--- config.mk ---
export PLATFORM = ihp-sg13g2
export DESIGN_NAME = vector_seq
export DESIGN_NICKNAME = d
export VERILOG_FILES = /design/src/rtl/vector_seq.sv
export SDC_FILE = /design/constraint.sdc
export NUM_CORES = 1
export LEC_CHECK = 0
export ABC_AREA = 1
export BUFFER_PORTS_ARGS = -buffer_cell sg13g2_buf_4
export CORE_MARGIN = 20
export CORE_UTILIZATION = 45
export CTS_BUF_LIST = sg13g2_buf_4
export DETAILED_ROUTE_END_ITERATION = 6
export PLACE_DENSITY = 0.83
export SYNTH_ARGS = -nofsm -noshare
export SYNTH_HDL_FRONTEND = slang
export SYNTH_SLANG_ARGS = --single-unit
--- constraint.sdc ---
create_clock -name clk -period 1.4 [get_ports clk]
set_clock_uncertainty 0.15 [all_clocks]
set_input_delay 0 -clock clk [delete_from_list [all_inputs] [get_ports clk]]
set_output_delay 0 -clock clk [all_outputs]
set_load 0.01 [all_outputs]
--- src/rtl/vector_seq.sv ---
// Vector-image ROM sequencer: walks an object's {x, y, line, pos} entries and presents offset
// points over valid/ready. Optional point watchdog enabled by defining VECTOR_SEQ_WATCHDOG_EN.
module vector_seq #(
  parameter int unsigned ADDRESSWIDTH = 16,
  parameter int unsigned DATAWIDTH    = 18,
  parameter int unsigned MAX_POINTS   = 256
) (
  input  logic                    clk,
  input  logic                    rst,
  input  logic                    start,
  input  logic [ADDRESSWIDTH-1:0] start_addr,
  input  logic                    loop,
  input  logic                    stop,
  input  logic [7:0]              x_off,
  input  logic [7:0]              y_off,
  output logic [ADDRESSWIDTH-1:0] rom_addr,
  input  logic [DATAWIDTH-1:0]    rom_data,
  output logic                    pt_valid,
  input  logic                    pt_ready,
  output logic [7:0]              pt_x,
  output logic [7:0]              pt_y,
  output logic                    pt_draw,
  output logic                    pt_last,
  output logic                    busy,
  output logic                    done,
  output logic                    err
);

  localparam logic [1:0] IDLE    = 2'd0;
  localparam logic [1:0] FETCH   = 2'd1;
  localparam logic [1:0] PRESENT = 2'd2;
  localparam logic [1:0] DONE    = 2'd3;

  logic [1:0]              state_q, state_d;
  logic [ADDRESSWIDTH-1:0] ptr_q, ptr_d;
  logic [ADDRESSWIDTH-1:0] base_q, base_d;
  logic                    loop_q, loop_d;
  logic [7:0]              xoff_q, xoff_d;
  logic [7:0]              yoff_q, yoff_d;
  logic [7:0]              px_q, px_d;
  logic [7:0]              py_q, py_d;
  logic                    pdraw_q, pdraw_d;
  logic                    plast_q, plast_d;
  logic                    err_q, err_d;

  logic hs;
  logic job_start;
  logic pass_restart;
  logic wd_abort;

  assign hs           = (state_q == PRESENT) && pt_ready;
  assign job_start    = (state_q == IDLE) && start;
  assign pass_restart = hs && plast_q && loop_q && !stop;

`ifdef VECTOR_SEQ_WATCHDOG_EN
  localparam int unsigned CntW = $clog2(MAX_POINTS + 1);

  logic [CntW-1:0] cnt_q, cnt_d;

  always_comb begin
    cnt_d = cnt_q;
    if (job_start || pass_restart) begin
      cnt_d = '0;
    end else if (hs) begin
      cnt_d = cnt_q + CntW'(1);
    end
  end

  always_ff @(posedge clk or posedge rst) begin
    if (rst) begin
      cnt_q <= '0;
    end else begin
      cnt_q <= cnt_d;
    end
  end

  // Abort on the handshake that would be point number MAX_POINTS without an end marker.
  assign wd_abort = hs && !plast_q && (cnt_q == CntW'(MAX_POINTS - 1));
`else
  logic unused_max_points;
  assign unused_max_points = (MAX_POINTS == 0);
  assign wd_abort          = 1'b0;
`endif

  always_comb begin
    state_d = state_q;
    ptr_d   = ptr_q;
    base_d  = base_q;
    loop_d  = loop_q;
    xoff_d  = xoff_q;
    yoff_d  = yoff_q;
    px_d    = px_q;
    py_d    = py_q;
    pdraw_d = pdraw_q;
    plast_d = plast_q;
    err_d   = err_q;

    case (state_q)
      IDLE: begin
        if (start) begin
          base_d  = start_addr;
          ptr_d   = start_addr;
          loop_d  = loop;
          xoff_d  = x_off;
          yoff_d  = y_off;
          err_d   = 1'b0;
          state_d = FETCH;
        end
      end
      FETCH: begin
        px_d    = rom_data[DATAWIDTH-1 -: 8] + xoff_q;
        py_d    = rom_data[DATAWIDTH-9 -: 8] + yoff_q;
        pdraw_d = rom_data[1] & ~rom_data[0];
        plast_d = rom_data[1] & rom_data[0];
        state_d = PRESENT;
      end
      PRESENT: begin
        if (pt_ready) begin
          if (!plast_q) begin
            if (wd_abort) begin
              err_d   = 1'b1;
              loop_d  = 1'b0;
              state_d = DONE;
            end else begin
              ptr_d   = ptr_q + ADDRESSWIDTH'(1);
              state_d = FETCH;
            end
          end else if (pass_restart) begin
            ptr_d   = base_q;
            xoff_d  = x_off;
            yoff_d  = y_off;
            state_d = FETCH;
          end else begin
            state_d = DONE;
          end
        end
      end
      default: begin
        loop_d  = 1'b0;
        state_d = IDLE;
      end
    endcase

    // stop cancels looping for the rest of the job but lets the current pass finish.
    if (stop && (state_q != IDLE)) begin
      loop_d = 1'b0;
    end
  end

  always_ff @(posedge clk or posedge rst) begin
    if (rst) begin
      state_q <= IDLE;
      ptr_q   <= '0;
      base_q  <= '0;
      loop_q  <= 1'b0;
      xoff_q  <= '0;
      yoff_q  <= '0;
      px_q    <= '0;
      py_q    <= '0;
      pdraw_q <= 1'b0;
      plast_q <= 1'b0;
      err_q   <= 1'b0;
    end else begin
      state_q <= state_d;
      ptr_q   <= ptr_d;
      base_q  <= base_d;
      loop_q  <= loop_d;
      xoff_q  <= xoff_d;
      yoff_q  <= yoff_d;
      px_q    <= px_d;
      py_q    <= py_d;
      pdraw_q <= pdraw_d;
      plast_q <= plast_d;
      err_q   <= err_d;
    end
  end

  assign rom_addr = ptr_q;
  assign pt_valid = (state_q == PRESENT);
  assign pt_x     = px_q;
  assign pt_y     = py_q;
  assign pt_draw  = pdraw_q;
  assign pt_last  = plast_q;
  assign busy     = (state_q != IDLE);
  assign done     = (state_q == DONE);
  assign err      = err_q;

endmodule

==> impl_metrics.yaml, run 1 <==
clock_network:
  tritoncts: "built"
  numCtsBuffers: 17
  ctsLongestPathBuffers: 2
  clk_latency_ns: 0.29
  clk_pin_slew_ns: 0.04
  h-tree-depth: 4
  cts-root-buf: "buf_4"
  clock_sinks: 69
setup_path:
  cp-end-kind: "flop"
  critPathMaxStageDelay_ns: 0.19
  r2r_cells: 11
  critPathBufInv: 1
  endpoint: "rom_addr[15]"
  startpoint: "rom_addr[1]"
  r2r-end: "rom_addr[15]"
  cp.depth: 11
  cp.required_ns: 1.41
  reg2reg_slack_ns: -0.18
  crit_fanout: 2
  start_kind: "flop"
  crit_type: "reg2reg"
  crit_path_cell_trace: "nand2_2 > nor3_2 > nand4_1 > nor3_2 > nand4_1 > nor3_2 > buf_2 > nand2_2 > nand2_2 > nand3_1 > a21oi_1"
  cp.arrival_ns: 1.59
  crit_family: "simple AND/OR/NAND/NOR gates"
  rr_startpoint: "rom_addr[1]"
  crit_slowest_cell: "dfrbpq_2"
floorplanning:
  num_tap_cells: 0
  ios: 94
  die_w_microns: 159
  core_area_sq_um: 13400
  die_area_sq_um: 25300
  start_util_pct: 47.4
  rows: 30
  die_h_microns: 159
finish:
  finalInstanceArea_sq_um: 9560
  multi_input_area_sq_um: 2710
  areaGrowthSynthToFinish_pct: 50.2
  instances_no_fill: 623
  antenna_cells: 0
  fillers: 585
  seq_area_sq_um: 3390
  layout-drive-gt1-share_pct: 26.5
  nets: 670
timing:
  setup_violations: 4
  finalHoldViolCount: 0
  fanout_violations: 1
  fin_crit_ns: 1.58
  post-route-period-util_pct: 113
  tns_ns: -0.496
  max_freq_mhz: 634
  relSlewSlack_pct: 90.5
  fin_hold_ws_ns: 0.132
  post-route-worst-setup-slack_ns: -0.177
  grt_setup_unrepaired: "yes"
  worstMarginPinSlew_ns: 0.239
  report.final.slew_viol_count: 0
global_route:
  grt_pass1_wl_microns: 23000
  grt_max_degree: 17
  track_usage_pct: 7.96
  antenna_found_initial: 0
  grt_pass1_vias: 3458
  overflow: 0
power:
  internal_power_mw: 6.36
  power_density_nw_per_um2: 940
  seq_power_share_pct: 49.2
  power_frac_clock_pct: 10.5
  ir_worst_vdd_v: 0.0117
  p_leak_nw: 333
  switching_share_pct: 29.3
  p_comb_share_pct: 40.3
  power.switching_mw: 2.63
synth:
  seq_area_frac_synth_pct: 53.1
  synth_top_cell_by_area: "dfrbpq_1"
  synth_nets: 440
  yosys_warnings: 1
  syn-instance-count: 384
  ys_ff_latch: 69
  netlist.area_leader.share_pct: 53.1
  syn_area_sq_um: 6370
  ys_types: 25
  avgSynthCellArea_sq_um: 16.6
  ys_top_cells_by_area: "dfrbpq_1, nand2_1, mux2_1"
route:
  via_count: 3355
  viasPerCell: 5.39
  drt_iter0_drc: 192
  drc_errors: 0
  routedWlPerCell_microns: 24.1
  first_pass_iters: 4
  wirelength_microns: 15000
  ant_nets: 0
run_status:
  status: "finished, violations left"
  violations: "fanout limit, setup timing"
placed_design:
  port_buffers: 92
  place_inst: 523
  dp_hpwl_microns: 10900
  dpl_cell_area_sq_um: 8080
  place.gp.congestion: 0.556
  pre_cts_slack_ns: -0.0709
min_path:
  hold_path_class: "in2reg"
flow_run:
  drv_cap: 0
worst register-to-register path, stage delays in order (launching register included):
cell and delay, ns:
dfrbpq_2 0.19, nand2_2 0.06, nor3_2 0.10, nand4_1 0.17
nor3_2 0.12, nand4_1 0.19, nor3_2 0.14, buf_2 0.11
nand2_2 0.06, nand2_2 0.03, nand3_1 0.06, a21oi_1 0.07
routing by layer:
layer   track usage, %  routed length [microns]
Metal5               0                        0
Metal4               0                      302
Metal3            12.0                     6280
Metal2            20.9                     8460
kinds of logic after synthesis:
family	synth area share (%)
muxes	6.84
and+or+nand+nor	16.8
buffers and inverters	5.84
AOI/OAI and AO/OA	11.4
xor gates and xnor gates	5.93
DFF	53.1
other	0.114
cells in the final DEF, fill, tap and decap left out, drive strengths merged, types with 3 or more instances in the layout:
| cell type | n |
|---|---|
| a21o | 3 |
| a21oi | 16 |
| a221oi | 8 |
| a22oi | 19 |
| buf | 182 |
| dfrbpq | 69 |
| dlygate4sd3 | 58 |
| inv | 58 |
| mux2 | 24 |
| nand2 | 78 |
| nand2b | 5 |
| nand3 | 18 |
| nor2 | 24 |
| nor3 | 5 |
| o21ai | 24 |
| xnor2 | 14 |
| xor2 | 12 |
per-stage QoR:
stage | power, mW | utilization [%]
after global routing | 9.49 | 71.1
after floorplan | 6.23 | -
after detailed placement | 7.64 | 60.1
after CTS | 8.78 | 69.8
final | 8.99 | 71.1
after global placement | 7.48 | 60.1
power by group through the flow:
stage	clock [mW]	combinational, mW	sequential (mW)
2_1_floorplan	0	1.79	4.43
3_3_place_gp	0	3.08	4.40
3_5_place_dp	0	3.21	4.43
4_1_cts	0.966	3.40	4.41
5_1_grt	1.04	3.96	4.50
6_report	0.942	3.62	4.43
timing repair:
action,4_1_cts,5_1_grt
endpoints found under the setup margin,5,31
gates resized for setup,9,29
hold buffers,59,0
pin swaps,1,10
setup buffers,1,14
hold endpoints to repair,82,0
cell usage after synthesis, drive strengths merged:
master and instances:
dfrbpq 69, and2 1, a22oi 19, a21oi 16, nand2 78, nor2 24, nand3b 1, nand2b 5
xor2 12, buf 13, nor3 5, mux2 24, a221oi 8, a21o 3, inv 47, xnor2 14
nand3 18, o21ai 24, tielo 1, nand4 2
flip-flops by register name, summed over array words and instances (netlist names):
signal,flops
base_q,16
loop_q,1
pt_draw,1
pt_last,1
pt_x,8
pt_y,8
rom_addr,16
state_q,2
xoff_q,8
yoff_q,8
how the worst min path moves through the flow:
stage	from	to	slack, ns	cells after the start
2_1_floorplan	rom_data[1]	pt_last	-0.05	2
3_3_place_gp	rom_data[1]	pt_last	0.02	3
3_5_place_dp	rom_data[1]	pt_last	0.03	3
4_1_cts	y_off[1]	yoff_q[1]	0.12	3
5_1_grt	x_off[7]	xoff_q[7]	0.11	3
6_report	x_off[2]	xoff_q[2]	0.13	3
final cells by class:
type | instances | area share, %
clock buffer | 17 | 2.58
timing repair buffer | 224 | 30.1
tie | 1 | 0.0759
multi-input combinational | 254 | 28.3
clock inverter | 11 | 0.626
sequential | 69 | 35.5
inverter | 47 | 2.77
No activity file was read; power rests on OpenSTA's default activity.
==> inputs of run 2 (changes only) <==
PLACE_DENSITY = 0.76   (was 0.83)
==> impl_metrics.yaml, run 2 (synthesis gave the netlist of run 1 again) <==
route:
  via_count: 3379
  drc_errors: 0
  drt_iter0_drc: 151
  routedWlPerCell_microns: 23.8
  viasPerCell: 5.40
  ant_nets: 0
  first_pass_iters: 5
  wirelength_microns: 14900
timing:
  finalHoldViolCount: 0
  setup_violations: 5
  max_freq_mhz: 657
  report.final.slew_viol_count: 0
  grt_setup_unrepaired: "yes"
  worstMarginPinSlew_ns: 0.232
  post-route-period-util_pct: 109
  fanout_violations: 1
  relSlewSlack_pct: 90.7
  fin_hold_ws_ns: 0.133
  fin_crit_ns: 1.52
  tns_ns: -0.474
  post-route-worst-setup-slack_ns: -0.121
setup_path:
  cp-end-kind: "flop"
  crit_fanout: 3
  cp.arrival_ns: 1.53
  startpoint: "rom_addr[1]"
  rr_startpoint: "rom_addr[1]"
  r2r_cells: 10
  endpoint: "rom_addr[15]"
  critPathMaxStageDelay_ns: 0.19
  start_kind: "flop"
  crit_type: "reg2reg"
  cp.required_ns: 1.41
  crit_slowest_cell: "dfrbpq_2"
  r2r-end: "rom_addr[15]"
  crit_path_cell_trace: "nand2_2 > nor3_2 > nand4_1 > nor3_2 > nand4_1 > nor3_2 > nand2_2 > nand2_2 > nand3_1 > a21oi_1"
  reg2reg_slack_ns: -0.12
floorplanning:
  die_area_sq_um: 25300
  core_area_sq_um: 13400
  start_util_pct: 47.4
  ios: 94
  die_w_microns: 159
  num_tap_cells: 0
  rows: 30
  die_h_microns: 159
finish:
  finalInstanceArea_sq_um: 9630
  fin_util_pct: 71.6
  final_common_cell: "buf_4"
  layout_common_cells: "buf_4, buf_1, dfrbpq_1"
  layout-drive-gt1-share_pct: 27.2
  antenna_cells: 0
  instances_no_fill: 626
  nets: 673
  areaGrowthSynthToFinish_pct: 51.2
global_route:
  grt_pass1_wl_microns: 23200
  track_usage_pct: 8.02
  grt_max_degree: 17
  grt_pass1_vias: 3620
  antenna_found_initial: 0
  overflow: 0
run_status:
  violations: "fanout limit, setup timing"
  status: "finished, violations left"
placed_design:
  pre_cts_slack_ns: -0.109
  place.gp.congestion: 0.560
  dpl_cell_area_sq_um: 8090
  place_inst: 524
  dp_hpwl_microns: 10700
  port_buffers: 92
flow_run:
  drv_cap: 0
clock_network:
  clock_sinks: 69
  h-tree-depth: 4
  tritoncts: "built"
  cts-root-buf: "buf_4"
  clk_pin_slew_ns: 0.05
  clk_latency_ns: 0.28
  numCtsBuffers: 17
  ctsLongestPathBuffers: 2
power:
  p_total_mw: 8.97
  p_leak_nw: 326
  power_density_nw_per_um2: 932
  ir_worst_vdd_v: 0.0267
min_path:
  min_delay_path_depth: 4
  hold_path_class: "in2reg"
-- run 2: changes by cell type in the layout (fill, tap and decap cells not counted), moves of 2 or more --
cell and delta:
nand2_2 +4, dfrbpq_1 +2, buf_1 +2, dfrbpq_2 -2, dlygate4sd3_1 +2, inv_2 +2
nand2_1 -4, inv_1 -2
-- run 2: layout make-up --
| class | count | area (sq um) |
|---|---|---|
| multi-input cells | 254 | 2730 |
| repair buffers | 227 | 2920 |
| fillers | 597 | 3820 |
| flip-flops and latches | 69 | 3390 |
| inverters | 47 | 269 |
| clock inverters | 11 | 59.9 |
| tie cells | 1 | 7.26 |
| clock buffers | 17 | 247 |
-- run 2: worst min-delay path by stage --
stage | startpoint | endpoint
after floorplan | rom_data[1] | pt_last
after global placement | rom_data[1] | pt_last
after detailed placement | rom_data[1] | pt_last
after CTS | rom_data[1] | pt_draw
after global routing | y_off[3] | yoff_q[3]
final | rom_data[1] | pt_draw
-- run 2: metal layers --
layer,global-route usage (%),wire [microns],up-vias
Metal5,0,0,-
Metal4,0,324,0
Metal3,12.2,6220,53
Metal2,20.9,8350,1524
Metal1,-,-,1802
-- run 2: power breakdown --
part | internal, mW | switching, mW
logic | 1.91 | 1.69
registers | 4.01 | 0.415
clock network | 0.465 | 0.476
-- run 2: repair_timing --
item / CTS / global route
setup endpoints to repair: 8 / 29
gates resized for setup: 11 / 33
hold buffers: 62 / 0
cloned: 0 / 0
setup buffers: 9 / 9
hold endpoints to repair: 73 / 0
pin swaps: 0 / 10
-- run 2: critical path: cells and delay by family, from the launching register on --
kind | cells | cell delay, ns
simple gates | 9 | 0.98
compound gates | 1 | 0.07
flops | 1 | 0.19
==> inputs of run 3 (changes only) <==
ABC_AREA = default   (was 1)
PLACE_DENSITY = 0.75   (was 0.76)
==> impl_metrics.yaml, run 3 <==
placed_design:
  place_inst: 528
  port_buffers: 92
  dp_hpwl_microns: 11700
  place.gp.congestion: 0.542
floorplanning:
  core_area_sq_um: 15000
  die_area_sq_um: 27000
  num_tap_cells: 0
  start_util_pct: 46.5
  die_w_microns: 164
  ios: 94
  die_h_microns: 164
  rows: 32
global_route:
  grt_max_degree: 17
  overflow: 0
  antenna_found_initial: 0
  grt_pass1_vias: 3676
  grt_pass1_wl_microns: 24400
  track_usage_pct: 8.00
min_path:
  min_delay_path_depth: 4
  hold_path_class: "in2reg"
synth:
  synthTopCellsByCount: "dfrbpq_1, o21ai_1, nand2_1"
  ys_types: 36
  synth_comb_area_leader: "simple AND/OR/NAND/NOR gates"
  synth_xor_area_share_pct: 5.63
  syn_area_sq_um: 6960
  synth_top_cell_by_area: "dfrbpq_1"
  synth_compound_area_share_pct: 15.0
  synth_nets: 465
  syn-instance-count: 409
  netlist.area_leader.share_pct: 48.6
  seq_area_frac_synth_pct: 48.6
  ys.flop_type: "dfrbpq_1"
  ys_top_cells_by_area: "dfrbpq_1, mux2_1, o21ai_1"
  synthSimpleGateAreaFrac_pct: 16.6
  yosys_warnings: 1
  post-synth-top-count-cell: "dfrbpq_1"
  muxShareOfSynthArea_pct: 8.60
  avgSynthCellArea_sq_um: 17.0
  ys_ff_latch: 69
timing:
  finalHoldViolCount: 0
  fanout_violations: 1
  relSlewSlack_pct: 90.0
  worstMarginPinSlew_ns: 0.250
  report.final.slew_viol_count: 0
  fin_hold_ws_ns: 0.136
  fin_crit_ns: 1.36
  max_freq_mhz: 735
  setup_violations: 0
  grt_setup_unrepaired: "yes"
  post-route-period-util_pct: 97.2
flow_run:
  drv_cap: 0
finish:
  seq_area_sq_um: 3390
  nets: 670
  layout_common_cells: "buf_4, dfrbpq_1, dlygate4sd3_1"
  instances_no_fill: 623
  fillers: 706
  final_common_cell: "buf_4"
  multi_input_area_sq_um: 3210
  layout-drive-gt1-share_pct: 22.2
  areaGrowthSynthToFinish_pct: 40.5
  antenna_cells: 0
route:
  drc_errors: 0
  wl_metal4_microns: 309
  routedWlPerCell_microns: 25.5
  first_pass_iters: 5
  top_layer: "Metal4"
  via_count: 3617
  wirelength_microns: 15900
  dr_wl_metal3_microns: 6770
  viasPerCell: 5.81
  drt-metal2-wl_microns: 8780
  drt_iter0_drc: 181
  ant_nets: 0
clock_network:
  cts-root-buf: "buf_4"
  tritoncts: "built"
  clock_sinks: 69
  clk_latency_ns: 0.28
  numCtsBuffers: 17
  h-tree-depth: 4
  ctsLongestPathBuffers: 2
  clk_pin_slew_ns: 0.04
setup_path:
  crit_fanout: 4
  critPathMaxStageDelay_ns: 0.23
  start_kind: "flop"
  critPathBufInv: 2
  r2r_cells: 8
  cp.required_ns: 1.41
  crit_slowest_cell: "nor4_2"
  cp.depth: 8
  cp.arrival_ns: 1.37
  crit_path_cell_trace: "nand3_1 > nor4_2 > buf_2 > buf_1 > a22oi_1 > nor2_1 > a21oi_1 > o21ai_1"
  crit_family: "simple AND/OR/NAND/NOR gates"
  crit_type: "reg2reg"
  cp-end-kind: "flop"
run_status:
  violations: "fanout limit"
  status: "finished, violations left"
power:
  p_leak_nw: 413
  ir_worst_vdd_v: 0.0212
  power_density_nw_per_um2: 926
==> run 3: power breakdown <==
| part | internal [mW] | switching, mW |
|---|---|---|
| registers | 4.02 | 0.479 |
| clock network | 0.465 | 0.482 |
| logic | 1.88 | 1.72 |
| total | 6.37 | 2.69 |
==> run 3: worst paths after layout <==
| check | startpoint | endpoint | slack, ns |
|---|---|---|---|
| hold / removal | rom_data[0] | pt_last | 0.14 |
| max in group asynchronous | rst | rom_addr[5] | 0.43 |
| min in group asynchronous | rst | base_q[14] | 0.21 |
| setup / recovery | rom_addr[3] | rom_addr[11] | 0.04 |
| setup reg to reg | rom_addr[3] | rom_addr[11] | 0.04 |
| hold reg to reg | pt_y[2] | pt_y[2] | 0.14 |
==> run 3: cells by family (layout without fill, tap and decap cells) <==
logic type	Yosys count	after routing
AND/OR/NAND/NOR	133	133
AO/OA/AOI/OAI	107	107
flip-flops	69	69
buffers and inverters	39	253
multiplexers	33	33
XOR/XNOR	27	27
other	1	1
==> run 3: what timing repair did <==
| action | in CTS | in global routing |
|---|---|---|
| hold buffers | 57 | 0 |
| pin swaps | 2 | 16 |
| endpoints found under the hold margin | 87 | 0 |
| setup buffers | 1 | 9 |
| gates resized for setup | 1 | 7 |
| cloned | 0 | 0 |
| endpoints found under the setup margin | 4 | 25 |
==> run 3: worst register-to-register path, stage delays in order, from the launching register on <==
cell	delay (ns)
dfrbpq_1	0.19
nand3_1	0.14
nor4_2	0.23
buf_2	0.14
buf_1	0.11
a22oi_1	0.09
nor2_1	0.07
a21oi_1	0.04
o21ai_1	0.07
==> run 3: area by class of cell <==
cell class / instances / area share (%)
Sequential cell: 69 / 34.6
Multi-Input combinational cell: 300 / 32.8
Timing Repair Buffer: 213 / 28.7
Clock buffer: 17 / 2.52
Inverter: 12 / 0.705
Clock inverter: 11 / 0.612
Tie cell: 1 / 0.0742
==> run 3: metrics by stage <==
step	power (mW)	TNS, ns	cell area, sq um	setup slack (ns)	util, %
6_report	9.05	0	9780	0.0398	65.3
5_1_grt	9.58	-0.120	9780	-0.0334	65.3
4_1_cts	9.01	0	9690	0.0116	64.7
3_5_place_dp	7.91	-0.0339	8450	-0.0219	56.4
3_3_place_gp	7.79	0	8450	0.0286	56.4
2_1_floorplan	6.63	0	6960	0.000499	-
==> run 3: per-layer routing <==
| metal | vias up | track usage (%) |
|---|---|---|
| Metal1 | 1896 | - |
| Metal2 | 1648 | 20.9 |
| Metal3 | 73 | 12.1 |
| Metal4 | 0 | 0.0170 |
| Metal5 | - | 0 |
